## src/rtl/mips_pkg.sv

```systemverilog
// Shared definitions for the MIPS core: datapath width, opcodes, fetch FSM
// encoding and the branch offset helper.
package mips_pkg;

  localparam int XLEN = 32;

  localparam logic [5:0] OP_R   = 6'b000000;
  localparam logic [5:0] OP_LW  = 6'b100011;
  localparam logic [5:0] OP_SW  = 6'b101011;
  localparam logic [5:0] OP_BEQ = 6'b000100;
  localparam logic [5:0] OP_J   = 6'b000010;

  typedef enum logic {
    ST_FETCH = 1'b0,
    ST_EXEC  = 1'b1
  } fetch_state_e;

  // Word-granular branch displacement: sign-extended imm16 shifted left by two.
  function automatic logic [XLEN-1:0] branch_offset(input logic [15:0] imm);
    return {{(XLEN-18){imm[15]}}, imm, 2'b00};
  endfunction

endpackage

```

## src/rtl/fetch_unit_if.sv

```systemverilog
// Instruction memory read port: request/address out, ack/data back.
interface fetch_unit_if;
  import mips_pkg::*;

  logic            req;
  logic [XLEN-1:0] addr;
  logic            ack;
  logic [XLEN-1:0] rdata;

  modport master (output req, addr, input ack, rdata);
  modport slave  (input req, addr, output ack, rdata);

endinterface

```

## src/rtl/next_pc_logic.sv

```systemverilog
// Combinational next-PC selection: jump target, taken branch, or fall-through.
module next_pc_logic
  import mips_pkg::*;
(
  input  logic [XLEN-1:0] pc_plus4,
  input  logic [XLEN-1:0] inst,
  input  logic            Branch,
  input  logic            JMP,
  input  logic            zero,
  output logic [XLEN-1:0] next_pc
);

  logic [XLEN-1:0] jump_target;
  logic [XLEN-1:0] branch_target;
  logic            unused_opcode;

  assign jump_target   = {pc_plus4[31:28], inst[25:0], 2'b00};
  assign branch_target = pc_plus4 + branch_offset(inst[15:0]);
  assign unused_opcode = ^inst[31:26];

  // Jump has priority over a taken branch.
  always_comb begin
    next_pc = pc_plus4;
    if (JMP) begin
      next_pc = jump_target;
    end else if (Branch && zero) begin
      next_pc = branch_target;
    end
  end

endmodule

```

## src/rtl/fetch_unit.sv

```systemverilog
// Instruction fetch stage: PC register, variable-latency imem fetch, and
// instruction retirement with branch/jump redirection.
module fetch_unit
  import mips_pkg::*;
#(
  parameter logic [XLEN-1:0] RESET_PC = 32'h0000_0000
) (
  input  logic            clk,
  input  logic            rst,
  fetch_unit_if.master    imem,
  output logic [XLEN-1:0] inst,
  output logic [5:0]      op,
  output logic            inst_valid,
  output logic [XLEN-1:0] pc,
  output logic [XLEN-1:0] pc_plus4,
  input  logic            Branch,
  input  logic            JMP,
  input  logic            zero,
  input  logic            stall,
  output logic [XLEN-1:0] retired
);

  localparam logic [XLEN-1:0] PC_INIT = {RESET_PC[XLEN-1:2], 2'b00};

  fetch_state_e    state_reg, state_next;
  logic [XLEN-1:0] pc_reg, pc_next;
  logic [XLEN-1:0] inst_reg, inst_next;
  logic [XLEN-1:0] retired_reg, retired_next;
  logic [XLEN-1:0] pc_plus4_w;
  logic [XLEN-1:0] next_pc;

  assign pc_plus4_w = pc_reg + 32'd4;

  next_pc_logic u_next_pc (
    .pc_plus4 (pc_plus4_w),
    .inst     (inst_reg),
    .Branch   (Branch),
    .JMP      (JMP),
    .zero     (zero),
    .next_pc  (next_pc)
  );

  always_ff @(posedge clk) begin
    if (rst) begin
      state_reg   <= ST_FETCH;
      pc_reg      <= PC_INIT;
      inst_reg    <= '0;
      retired_reg <= '0;
    end else begin
      state_reg   <= state_next;
      pc_reg      <= pc_next;
      inst_reg    <= inst_next;
      retired_reg <= retired_next;
    end
  end

  // Ack is only honoured while requesting; control inputs only while executing.
  always_comb begin
    state_next   = state_reg;
    pc_next      = pc_reg;
    inst_next    = inst_reg;
    retired_next = retired_reg;
    case (state_reg)
      ST_FETCH: begin
        if (imem.ack) begin
          inst_next  = imem.rdata;
          state_next = ST_EXEC;
        end
      end
      ST_EXEC: begin
        if (!stall) begin
          pc_next      = next_pc;
          retired_next = retired_reg + 32'd1;
          state_next   = ST_FETCH;
        end
      end
      default: state_next = ST_FETCH;
    endcase
  end

  assign imem.req   = (state_reg == ST_FETCH);
  assign imem.addr  = pc_reg;
  assign inst       = inst_reg;
  assign op         = inst_reg[31:26];
  assign inst_valid = (state_reg == ST_EXEC);
  assign pc         = pc_reg;
  assign pc_plus4   = pc_plus4_w;
  assign retired    = retired_reg;

endmodule

```

## src/flat_wrapper.sv

```systemverilog
// flat-port wrapper written by rule: the top's interface ports become plain ports
module fetch_unit_flat import mips_pkg::*;
#(
  parameter logic [XLEN-1:0] RESET_PC = 32'h0000_0000
)
  (clk, rst, inst, op, inst_valid, pc, pc_plus4, Branch, JMP, zero, stall, retired, imem_req, imem_addr, imem_ack, imem_rdata);
  fetch_unit_if imem_i ();
  input  logic clk;
  input  logic rst;
  output logic [XLEN-1:0] inst;
  output logic [5:0] op;
  output logic inst_valid;
  output logic [XLEN-1:0] pc;
  output logic [XLEN-1:0] pc_plus4;
  input  logic Branch;
  input  logic JMP;
  input  logic zero;
  input  logic stall;
  output logic [XLEN-1:0] retired;
  output wire logic [$bits(imem_i.req)-1:0] imem_req;
  output wire logic [$bits(imem_i.addr)-1:0] imem_addr;
  input wire logic [$bits(imem_i.ack)-1:0] imem_ack;
  input wire logic [$bits(imem_i.rdata)-1:0] imem_rdata;
  assign imem_req = imem_i.req;
  assign imem_addr = imem_i.addr;
  assign imem_i.ack = imem_ack;
  assign imem_i.rdata = imem_rdata;
  fetch_unit #(.RESET_PC(RESET_PC)) u_core (.clk(clk), .rst(rst), .imem(imem_i), .inst(inst), .op(op), .inst_valid(inst_valid), .pc(pc), .pc_plus4(pc_plus4), .Branch(Branch), .JMP(JMP), .zero(zero), .stall(stall), .retired(retired));
endmodule
```

## config.mk

```make
export PLATFORM = ihp-sg13g2
export DESIGN_NAME = fetch_unit_flat
export DESIGN_NICKNAME = d
export VERILOG_FILES = /design/src/rtl/mips_pkg.sv /design/src/rtl/fetch_unit_if.sv /design/src/rtl/next_pc_logic.sv /design/src/rtl/fetch_unit.sv /design/src/flat_wrapper.sv
export SDC_FILE = /design/constraint.sdc
export NUM_CORES = 1
export LEC_CHECK = 0
export ABC_CLOCK_PERIOD_IN_PS = 3600
export BUFFER_PORTS_ARGS = -buffer_cell sg13g2_buf_2
export CORE_UTILIZATION = 55
export CTS_BUF_LIST = sg13g2_buf_8
export CTS_CLUSTER_SIZE = 5
export DETAILED_ROUTE_END_ITERATION = 16
export HOLD_SLACK_MARGIN = 0.08
export PLACE_DENSITY = 0.85
export REMOVE_ABC_BUFFERS = 1
export SYNTH_ARGS = -nofsm -noshare
export SYNTH_HDL_FRONTEND = slang
export SYNTH_SLANG_ARGS = --single-unit
```

## constraint.sdc

```tcl
create_clock -name clk -period 3.6 [get_ports clk]
set_clock_uncertainty 0.15 [all_clocks]
set_input_delay 0.18 -clock clk [delete_from_list [all_inputs] [get_ports clk]]
set_output_delay 0.18 -clock clk [all_outputs]
set_load 0.02 [all_outputs]
```

==> impl_metrics.tcl, run 1 <==
set metrics [dict create \
    outcome "finished with violations" \
    violations "fanout limit" \
    power.total_w 0.00242 \
    busiest_layer "Metal2" \
    clock_path_buffers 2 \
    antenna_found_initial 0 \
    htree_levels 4 \
    critPathMaxStageDelay_ps 360 \
    path_common_cell "nand4_1" \
    synth_cell_types 34 \
    clkTransAtPathRegs_ps 30 \
    max_freq_mhz 302 \
    ant_nets 0 \
    post-route-period-util_pct 91.9 \
    finalHoldViolations 0 \
    yosysWarnings 1 \
    wl_mm 36.0 \
    area_growth_pct 21.8 \
    fp-row-count 42 \
    preCtsSetupSlack_ps 483 \
    firstDrtPassIters 5 \
    avgSynthCellArea_um2 12.7 \
    gp_congestion 0.570 \
    crit_required_ps 3560 \
    io_pins 207 \
    vias_per_cell 6.09 \
    synthesis.area_um2 14400 \
    min_path_type "in2reg" \
    grt_usage_pct 12.1 \
    sw_frac_of_total_pct 20.2 \
    wl_metal4_mm 2.08 \
    synth_seq_cells 95 \
    hold_path_depth 4 \
    cts_sinks 95 \
    drc_errors 0 \
    ys_seq_area_share_pct 32.2 \
    die-height_um 197 \
    p_leak_nw 588 \
    cts_tree "done" \
    tns_ps 0 \
    grt_overflow 0 \
    seqCellArea_um2 4650 \
    drv_slew 0 \
    worstHoldStart "JMP" \
    drv_cap 0 \
    final_common_cell "buf_2" \
    timing.final.ws_setup_ps 293 \
    p_clk_share_pct 25.4 \
    cts_resized 0 \
    grt_pass1_vias 8425 \
    timing.rr.start "u_core.inst_valid$_SDFF_PP0_" \
    port_buffers 200 \
    p_per_area_nw_per_um2 137 \
    rrSetupSlack_ps 390 \
    final.fill_count 1322 \
    final_layout_size_suffix_gt1_share_pct 15.5 \
    hold_end "u_core.imem.addr[8]$_SDFFE_PP0P_" \
    nNetsFinal 1479 \
    grt_setup_unrepaired "false" \
    finalCriticalPeriod_ps 3310 \
    grt_start_max_net_pins 17 \
    postSynthCellCount 1137 \
    vias 8759 \
    power_frac_seq_pct 61.6 \
    internal_power_w 0.00193 \
    n_tap_cell 0 \
    cp_max_fo 8 \
    hpwl_mm 28.7 \
    relSlewSlack_pct 79.5 \
    worstPathArrival_ps 3270 \
    start_util_pct 56.4 \
    r2r-end "u_core.retired[31]$_SDFFE_PP0P_" \
    path_cells "dlygate4sd3_1 -> buf_2 -> nor2b_2 -> and4_1 -> nand4_1 -> nor4_2 -> nand4_1 -> nor3_2 -> and4_1 -> and3_1 -> nand4_1 -> nor3_2 -> nand3_1 -> xor2_1 -> nor2_2" \
    wl_per_cell_um 25.0 \
    wl_metal3_mm 15.4 \
    dieArea_um2 38800 \
    cts_buffers 17 \
    path_class "in2reg" \
    die_w_um 197 \
    grt_pass1_wl_mm 55.6 \
    root_buffer "buf_8" \
    worstRegToRegCells 13 \
    drt_iter0_drc 588 \
    worst_pin_slew_ps 514 \
    combinationalPowerShare_pct 13.0 \
    multiInputGateArea_um2 8360 \
    metal2Wirelength_mm 18.4 \
    grtUsagemetal4_pct 0.469 \
    setup_viol 0 \
    antenna_cells 0 \
    peakVddDrop_uv 2890 \
    start_kind "input pin" \
    drv_fanout 1 \
    core_um2 25600 \
    p_switching_w 0.000487 \
    use_metal3_pct 18.8 \
    clk_latency_ps 230 \
    metal2_usage_pct 30.7 \
    crit_slowest_cell "dlygate4sd3_1" \
    end_kind "register" \
    final_cell_mix "200 x buf_2, 148 x nand2_1, 109 x nor2_1, 101 x a21oi_1, 99 x buf_1" \
]
## timing repair
item                                   in CTS  in global routing
setup buffers                               0                  0
hold buffers                               37                  0
endpoints found under the hold margin      36                  0
## layer usage
layer / share of wire, % / vias to the layer above
Metal1: - / 4430
Metal2: 51 / 3914
Metal3: 43 / 407
Metal4: 5.8 / 8
Metal5: 0.25 / -
## cell families (layout without fill, tap and decap cells)
| kind of cell | Yosys count | after routing | share of synthesized area, % |
|---|---|---|---|
| xor+xnor | 80 | 80 | 8.05 |
| other cells | 2 | 101 | 0.101 |
| buf+inv | 205 | 408 | 9.73 |
| simple gates | 475 | 475 | 28.5 |
| flops | 95 | 95 | 32.2 |
| compound gates | 249 | 249 | 17.2 |
| mux | 31 | 31 | 4.17 |
## power groups by stage
stage	clock [W]	sequential [W]	combinational, W
global route	0.000659	0.00149	0.000344
CTS	0.000626	0.00149	0.000309
detailed placement	0	0.00150	0.000283
finish	0.000615	0.00149	0.000314
global placement	0	0.00150	0.000278
floorplan	0	0.00153	0.000124
## through the flow
stage	util, %	hold WS, ps	instance area [um^2]	std cells
floorplan	-	82.7	14000	1085
global placement	64.7	148	16600	1384
detailed placement	64.7	156	16600	1384
CTS	68.7	84.4	17600	1439
global route	68.7	120	17600	1439
finish	68.7	125	17600	1439
## layout make-up
type	count	area share, %
clock inverters	1	0.0310
repair buffers	336	17.8
flip-flops and latches	95	26.5
clock buffers	17	2.28
tie cells	101	4.17
inverters	54	1.67
multi-input cells	835	47.5
## cell usage after synthesis (all sizes together)
library cell,n,area [um^2]
buf,151,1110
xor2,28,406
nor2,110,802
and3,10,127
nand4,28,305
inv,54,294
xnor2,52,755
nand2,148,1070
a22oi,23,250
mux2,29,526
or4,6,87.1
and2,23,209
nor3,43,405
and4,9,131
nand3,47,426
a21oi,101,916
tielo,1,7.26
mux4,2,76.2
nor4,18,218
tiehi,1,7.26
dfrbpq,95,4650
o21ai,88,798
a21o,14,178
nor2b,9,85.3
a221oi,23,334
or2,6,54.4
nand2b,9,81.6
or3,5,63.5
nand3b,4,50.8
## critical path: cells and delay by family
family	cells	cell delay (ps)
xor+xnor	1	120
buf+inv	2	460
simple gates	12	2490
## how the worst max path moves through the flow
stage / startpoint / to / cells past startpoint
after floorplan: u_core.inst_valid$_SDFF_PP0_ / u_core.retired[31]$_SDFFE_PP0P_ / 13
after global routing: stall / u_core.retired[31]$_SDFFE_PP0P_ / 15
after global placement: u_core.inst_valid$_SDFF_PP0_ / u_core.retired[31]$_SDFFE_PP0P_ / 13
final: stall / u_core.retired[31]$_SDFFE_PP0P_ / 15
after CTS: stall / u_core.retired[31]$_SDFFE_PP0P_ / 15
after detailed placement: u_core.inst_valid$_SDFF_PP0_ / u_core.retired[31]$_SDFFE_PP0P_ / 13
No activity file was read; power rests on OpenSTA's default activity.
==> inputs of run 2 (changes only) <==
- CELL_PAD_IN_SITES_DETAIL_PLACEMENT: default -> 0
- CELL_PAD_IN_SITES_GLOBAL_PLACEMENT: default -> 1
- CORE_UTILIZATION: 55 -> 43
- PLACE_DENSITY: 0.85 -> 0.88
==> impl_metrics.tcl, run 2 (same netlist as run 1, synthesis figures left out) <==
set metrics [dict create \
    outcome "finished with violations" \
    violations "fanout limit" \
    path_class "in2reg" \
    wl_metal4_mm 1.31 \
    dieArea_um2 47600 \
    nNetsFinal 1478 \
    worst_pin_slew_ps 456 \
    grt_start_max_net_pins 17 \
    antenna_found_initial 0 \
    cts_resized 0 \
    setup_viol 0 \
    n_tap_cell 0 \
    io_pins 207 \
    fp-row-count 48 \
    final_cell_mix "201 x buf_2, 148 x nand2_1, 109 x nor2_1, 101 x a21oi_1, 100 x buf_1" \
    routed.top_layer "Metal5" \
    clk_latency_ps 240 \
    htree_levels 4 \
    rrSetupSlack_ps 440 \
    r2r-end "u_core.imem.addr[28]$_SDFFE_PP0P_" \
    wl_mm 37.2 \
    vias_per_cell 5.92 \
    start_kind "input pin" \
    die-height_um 218 \
    clock_path_buffers 2 \
    crit_required_ps 3560 \
    grt_setup_unrepaired "false" \
    drv_cap 0 \
    relSlewSlack_pct 81.8 \
    clkTransAtPathRegs_ps 30 \
    drc_errors 0 \
    drt_iter0_drc 550 \
    drv_fanout 1 \
    port_buffers 200 \
    preCtsSetupSlack_ps 501 \
    gp_congestion 0.547 \
    metal2Wirelength_mm 19.3 \
    vias 8514 \
    crit_slowest_cell "dlygate4sd3_1" \
    cts_tree "done" \
    core_um2 33200 \
    final_common_cell "buf_2" \
    peakVddDrop_uv 2540 \
    timing.rr.start "u_core.imem.addr[3]$_SDFFE_PP0P_" \
    root_buffer "buf_8" \
    ant_nets 0 \
    cts_buffers 17 \
    cp_max_fo 8 \
    worstPathArrival_ps 3150 \
    grt_pass1_vias 8410 \
    wl_per_cell_um 25.9 \
    tns_ps 0 \
    worstRegToRegCells 13 \
    setup.worst_path.start "stall" \
    timing.final.ws_setup_ps 410 \
    timing.hold.ws_ps 142 \
    grt_pass1_wl_mm 57.3 \
    p_leak_nw 1050 \
    drv_slew 0 \
    die_w_um 218 \
    final_layout_size_suffix_gt1_share_pct 15.6 \
    path_cells "dlygate4sd3_1 -> buf_2 -> nor2b_2 -> and4_1 -> nand4_1 -> nor4_2 -> nand4_1 -> nor3_2 -> and4_1 -> and3_1 -> nand4_1 -> nor3_2 -> nand3_1 -> xor2_1 -> nor2_2" \
    path_common_cell "nand4_1" \
    firstDrtPassIters 5 \
    start_util_pct 43.5 \
    hpwl_mm 30.0 \
    finalHoldViolations 0 \
    grt_usage_pct 10.3 \
    max_freq_mhz 314 \
    post-route-period-util_pct 88.6 \
    power.total_w 0.00243 \
    final_util_pct 52.9 \
    grt_overflow 0 \
    critPathMaxStageDelay_ps 360 \
    critPathCapture "u_core.retired[31]$_SDFFE_PP0P_" \
    cts_sinks 95 \
    wl_metal3_mm 16.6 \
    hold_path_depth 4 \
    finalCriticalPeriod_ps 3190 \
    area_growth_pct 21.6 \
    min_path_type "in2reg" \
    end_kind "register" \
    antenna_cells 0 \
    p_per_area_nw_per_um2 139 \
]
==> run 2: cell count changes in the layout (fill, tap and decap cells not counted) <==
| cell | delta |
|---|---|
| buf_1 | +1 |
| dlygate4sd3_1 | -3 |
| buf_2 | +1 |
==> run 2: worst min path at each step <==
stage | to | startpoint | slack (ps)
global route | u_core.inst[26]$_SDFFE_PP0P_ | imem_ack | 140
finish | u_core.inst[26]$_SDFFE_PP0P_ | imem_ack | 140
CTS | u_core.inst[26]$_SDFFE_PP0P_ | imem_ack | 120
floorplan | u_core.imem.addr[15]$_SDFFE_PP0P_ | rst | 80
global placement | u_core.inst[31]$_SDFFE_PP0P_ | u_core.inst[31]$_SDFFE_PP0P_ | 150
detailed placement | u_core.inst[27]$_SDFFE_PP0P_ | u_core.inst[27]$_SDFFE_PP0P_ | 150
==> run 2: worst max-delay path: cells and delay by family <==
kind	cells	cell delay [ps]
xor+xnor	1	120
simple gates	12	2390
buf+inv	2	450
==> run 2: metrics by stage <==
step	cells	area [um^2]
finish	1438	17600
global route	1438	17600
CTS	1438	17600
detailed placement	1386	16600
global placement	1386	16600
floorplan	1085	14000
==> run 2: routing by layer <==
layer,track usage (%),up-vias
Metal1,-,4419
Metal2,25.5,3843
Metal3,16.4,250
Metal4,0.0924,2
Metal5,0,-
==> run 2: area by class of cell <==
type                       instances  area (um^2)
sequential                        95         4650
fill                            2009        15600
clock inverter                     1         5.44
multi-input combinational        835         8360
inverter                          54          294
timing repair buffer             335         3100
clock buffer                      17          401
tie                              101          733
==> run 2: power by group <==
part           total, W  switching, W  internal [W]
logic          0.000312      0.000194      0.000117
registers       0.00149     0.0000229       0.00146
clock network  0.000634      0.000288      0.000345
total           0.00243      0.000505       0.00193
==> run 2: what timing repair did <==
item	in CTS	in global routing
setup buffers	0	0
endpoints found under the hold margin	36	0
hold buffers	34	0
==> inputs of run 3 (changes only) <==
- ABC_AREA: default -> 1
- CORE_UTILIZATION: 43 -> 40
- GPL_ROUTABILITY_DRIVEN: default -> 0
- PLACE_DENSITY: 0.88 -> 0.87
- SLEW_MARGIN: default -> 10
==> impl_metrics.tcl, run 3 <==
set metrics [dict create \
    n_tap_cell 0 \
    crit_buf_inv 34 \
    crit_required_ps 3270 \
    final_layout_size_suffix_gt1_share_pct 23.3 \
    grt_setup_unrepaired "true" \
    io_pins 207 \
    cp_max_fo 5 \
    antenna_cells 0 \
    yosysMostFrequentCell "nand2_1" \
    max_freq_mhz 279 \
    critPathMaxStageDelay_ps 210 \
    die_w_um 203 \
    core_um2 27900 \
    final_cell_mix "202 x buf_2, 121 x inv_1, 113 x buf_1, 112 x nand2_1, 95 x tiehi" \
    synth_seq_cells 95 \
    violations "fanout limit" \
    die-height_um 203 \
    final_common_cell "buf_2" \
    firstDrtPassIters 4 \
    synth_cell_types 34 \
    drt_iter0_drc 269 \
    min_path_type "in2reg" \
    netlist_top_cells_count "124 x nand2_1, 123 x inv_1, 95 x dfrbpq_1" \
    htree_levels 4 \
    worst_pin_slew_ps 440 \
    outcome "finished with violations" \
    dieArea_um2 41300 \
    port_buffers 200 \
    post-route-period-util_pct 99.5 \
    timing.hold.ws_ps 130 \
    grt_pass1_wl_mm 41.7 \
    start_util_pct 40.6 \
    finalCriticalPeriod_ps 3580 \
    ant_nets 0 \
    grt_pass1_vias 6319 \
    peakVddDrop_uv 4410 \
    grt_start_max_net_pins 17 \
    finalHoldViolations 0 \
    area_growth_pct 34.4 \
    root_buffer "buf_8" \
    relSlewSlack_pct 82.4 \
    grt_overflow 0 \
    hpwl_mm 22.6 \
    synthesis.area_um2 11300 \
    yosysWarnings 1 \
    fp-row-count 44 \
    crit_family "buffers and inverters" \
    synth_area_leaders "dfrbpq_1 41%, nand2_1 7.9%, o21ai_1 5.9%, inv_1 5.9%, nor2_1 5.9%" \
    setup_viol 0 \
    clkTransAtPathRegs_ps 40 \
    path_class "reg2out" \
    crit_slowest_cell "nand3_1" \
    drv_fanout 1 \
    p_leak_nw 869 \
    drc_errors 0 \
    vias_per_cell 5.09 \
    vias 6532 \
    start_kind "register" \
    final.fill_count 1650 \
    drv_slew 0 \
    worstPathArrival_ps 3250 \
    ys_seq_area_share_pct 41.1 \
    avgSynthCellArea_um2 12.8 \
    grt_usage_pct 8.82 \
    path_common_cell "buf_1" \
    postSynthCellCount 888 \
    cts_buffers 17 \
    clk_latency_ps 240 \
    cts_sinks 95 \
    p_per_area_nw_per_um2 162 \
    synth_top_cell_by_area "dfrbpq_1" \
    end_kind "output pin" \
    clock_path_buffers 2 \
    ys.flop_type "dfrbpq_1" \
    wl_mm 28.7 \
    synth_top_area_share_pct 41.1 \
    nNetsFinal 1323 \
    wl_per_cell_um 22.4 \
    cts_tree "done" \
    antenna_found_initial 0 \
    drv_cap 0 \
    final_util_pct 54.5 \
]
-- run 3: changes by cell type in the layout (fill, tap and decap cells not counted), sizes merged, moves of 15 or more --
cell   previous run  this run
nand4            28        10
inv              55       142
mux2             29         0
xnor2            52        36
and2             23         5
nor4             18         0
xor2             28         7
a21oi           101        74
buf             318       333
a22oi            23         5
-- run 3: timing repair --
item | in CTS | in global routing
endpoints found under the setup margin | 0 | 14
endpoints found under the hold margin | 37 | 0
setup buffers | 0 | 64
resized for setup | 0 | 29
hold buffers | 35 | 0
-- run 3: path summary, 6_finish.rpt --
path                                                     endpoint  cells past startpoint  slack (ps)                              start
worst min-delay path             u_core.imem.addr[8]$_SDFFE_PP0P_                      4         130                                JMP
worst max-delay path                                  pc_plus4[5]                     36          20   u_core.imem.addr[4]$_SDFFE_PP0P_
worst min register to register  u_core.imem.addr[28]$_SDFFE_PP0P_                      2         170  u_core.imem.addr[28]$_SDFFE_PP0P_
worst max register to register  u_core.imem.addr[31]$_SDFFE_PP0P_                     31         200   u_core.imem.addr[2]$_SDFFE_PP0P_
-- run 3: area by class of cell --
type | instances | area [um^2] | area share, %
Clock inverter | 1 | 5.44 | 0.0357
Inverter | 141 | 820 | 5.39
Timing Repair Buffer | 351 | 3240 | 21.3
Clock buffer | 17 | 401 | 2.63
Sequential cell | 95 | 4660 | 30.6
Multi-Input combinational cell | 577 | 5370 | 35.3
Tie cell | 101 | 733 | 4.81
-- run 3: kinds of logic (layout without fill, tap and decap cells) --
logic type      after synthesis  after routing  share of synthesized area, %
compound gates              168            168                          14.3
xor+xnor                     43             43                          5.51
buf+inv                     214            510                          12.2
flops                        95             95                          41.1
other cells                   2            101                         0.128
simple gates                366            366                          26.9
-- run 3: layer usage --
metal | global-route usage [%] | wire, um | vias to the layer above
Metal4 | 0 | 646 | 0
Metal1 | - | - | 3557
Metal3 | 15.6 | 13700 | 101
Metal2 | 20.1 | 14400 | 2874
Metal5 | 0 | 0 | -
-- run 3: worst min-delay path: stages --
cell	delay [ps]
buf_2	120
nand2_1	70
nand3_1	50
o21ai_1	50
-- run 3: per-stage QoR --
step | power [W] | setup TNS [ps] | instances | cell area, um^2 | setup WS [ps]
global route | 0.00257 | -659 | 1283 | 15200 | -239
CTS | 0.00248 | 0 | 1219 | 14700 | 61.8
finish | 0.00247 | 0 | 1283 | 15200 | 19.2
floorplan | 0.00171 | 0 | 914 | 11500 | 164
global placement | 0.00185 | 0 | 1166 | 13700 | 213
detailed placement | 0.00185 | 0 | 1166 | 13700 | 91.0
-- run 3: power breakdown --
group / internal, W / switching [W]
registers: 0.00148 / 0.0000287
clock network: 0.000344 / 0.000259
logic: 0.000139 / 0.000220
total: 0.00197 / 0.000509
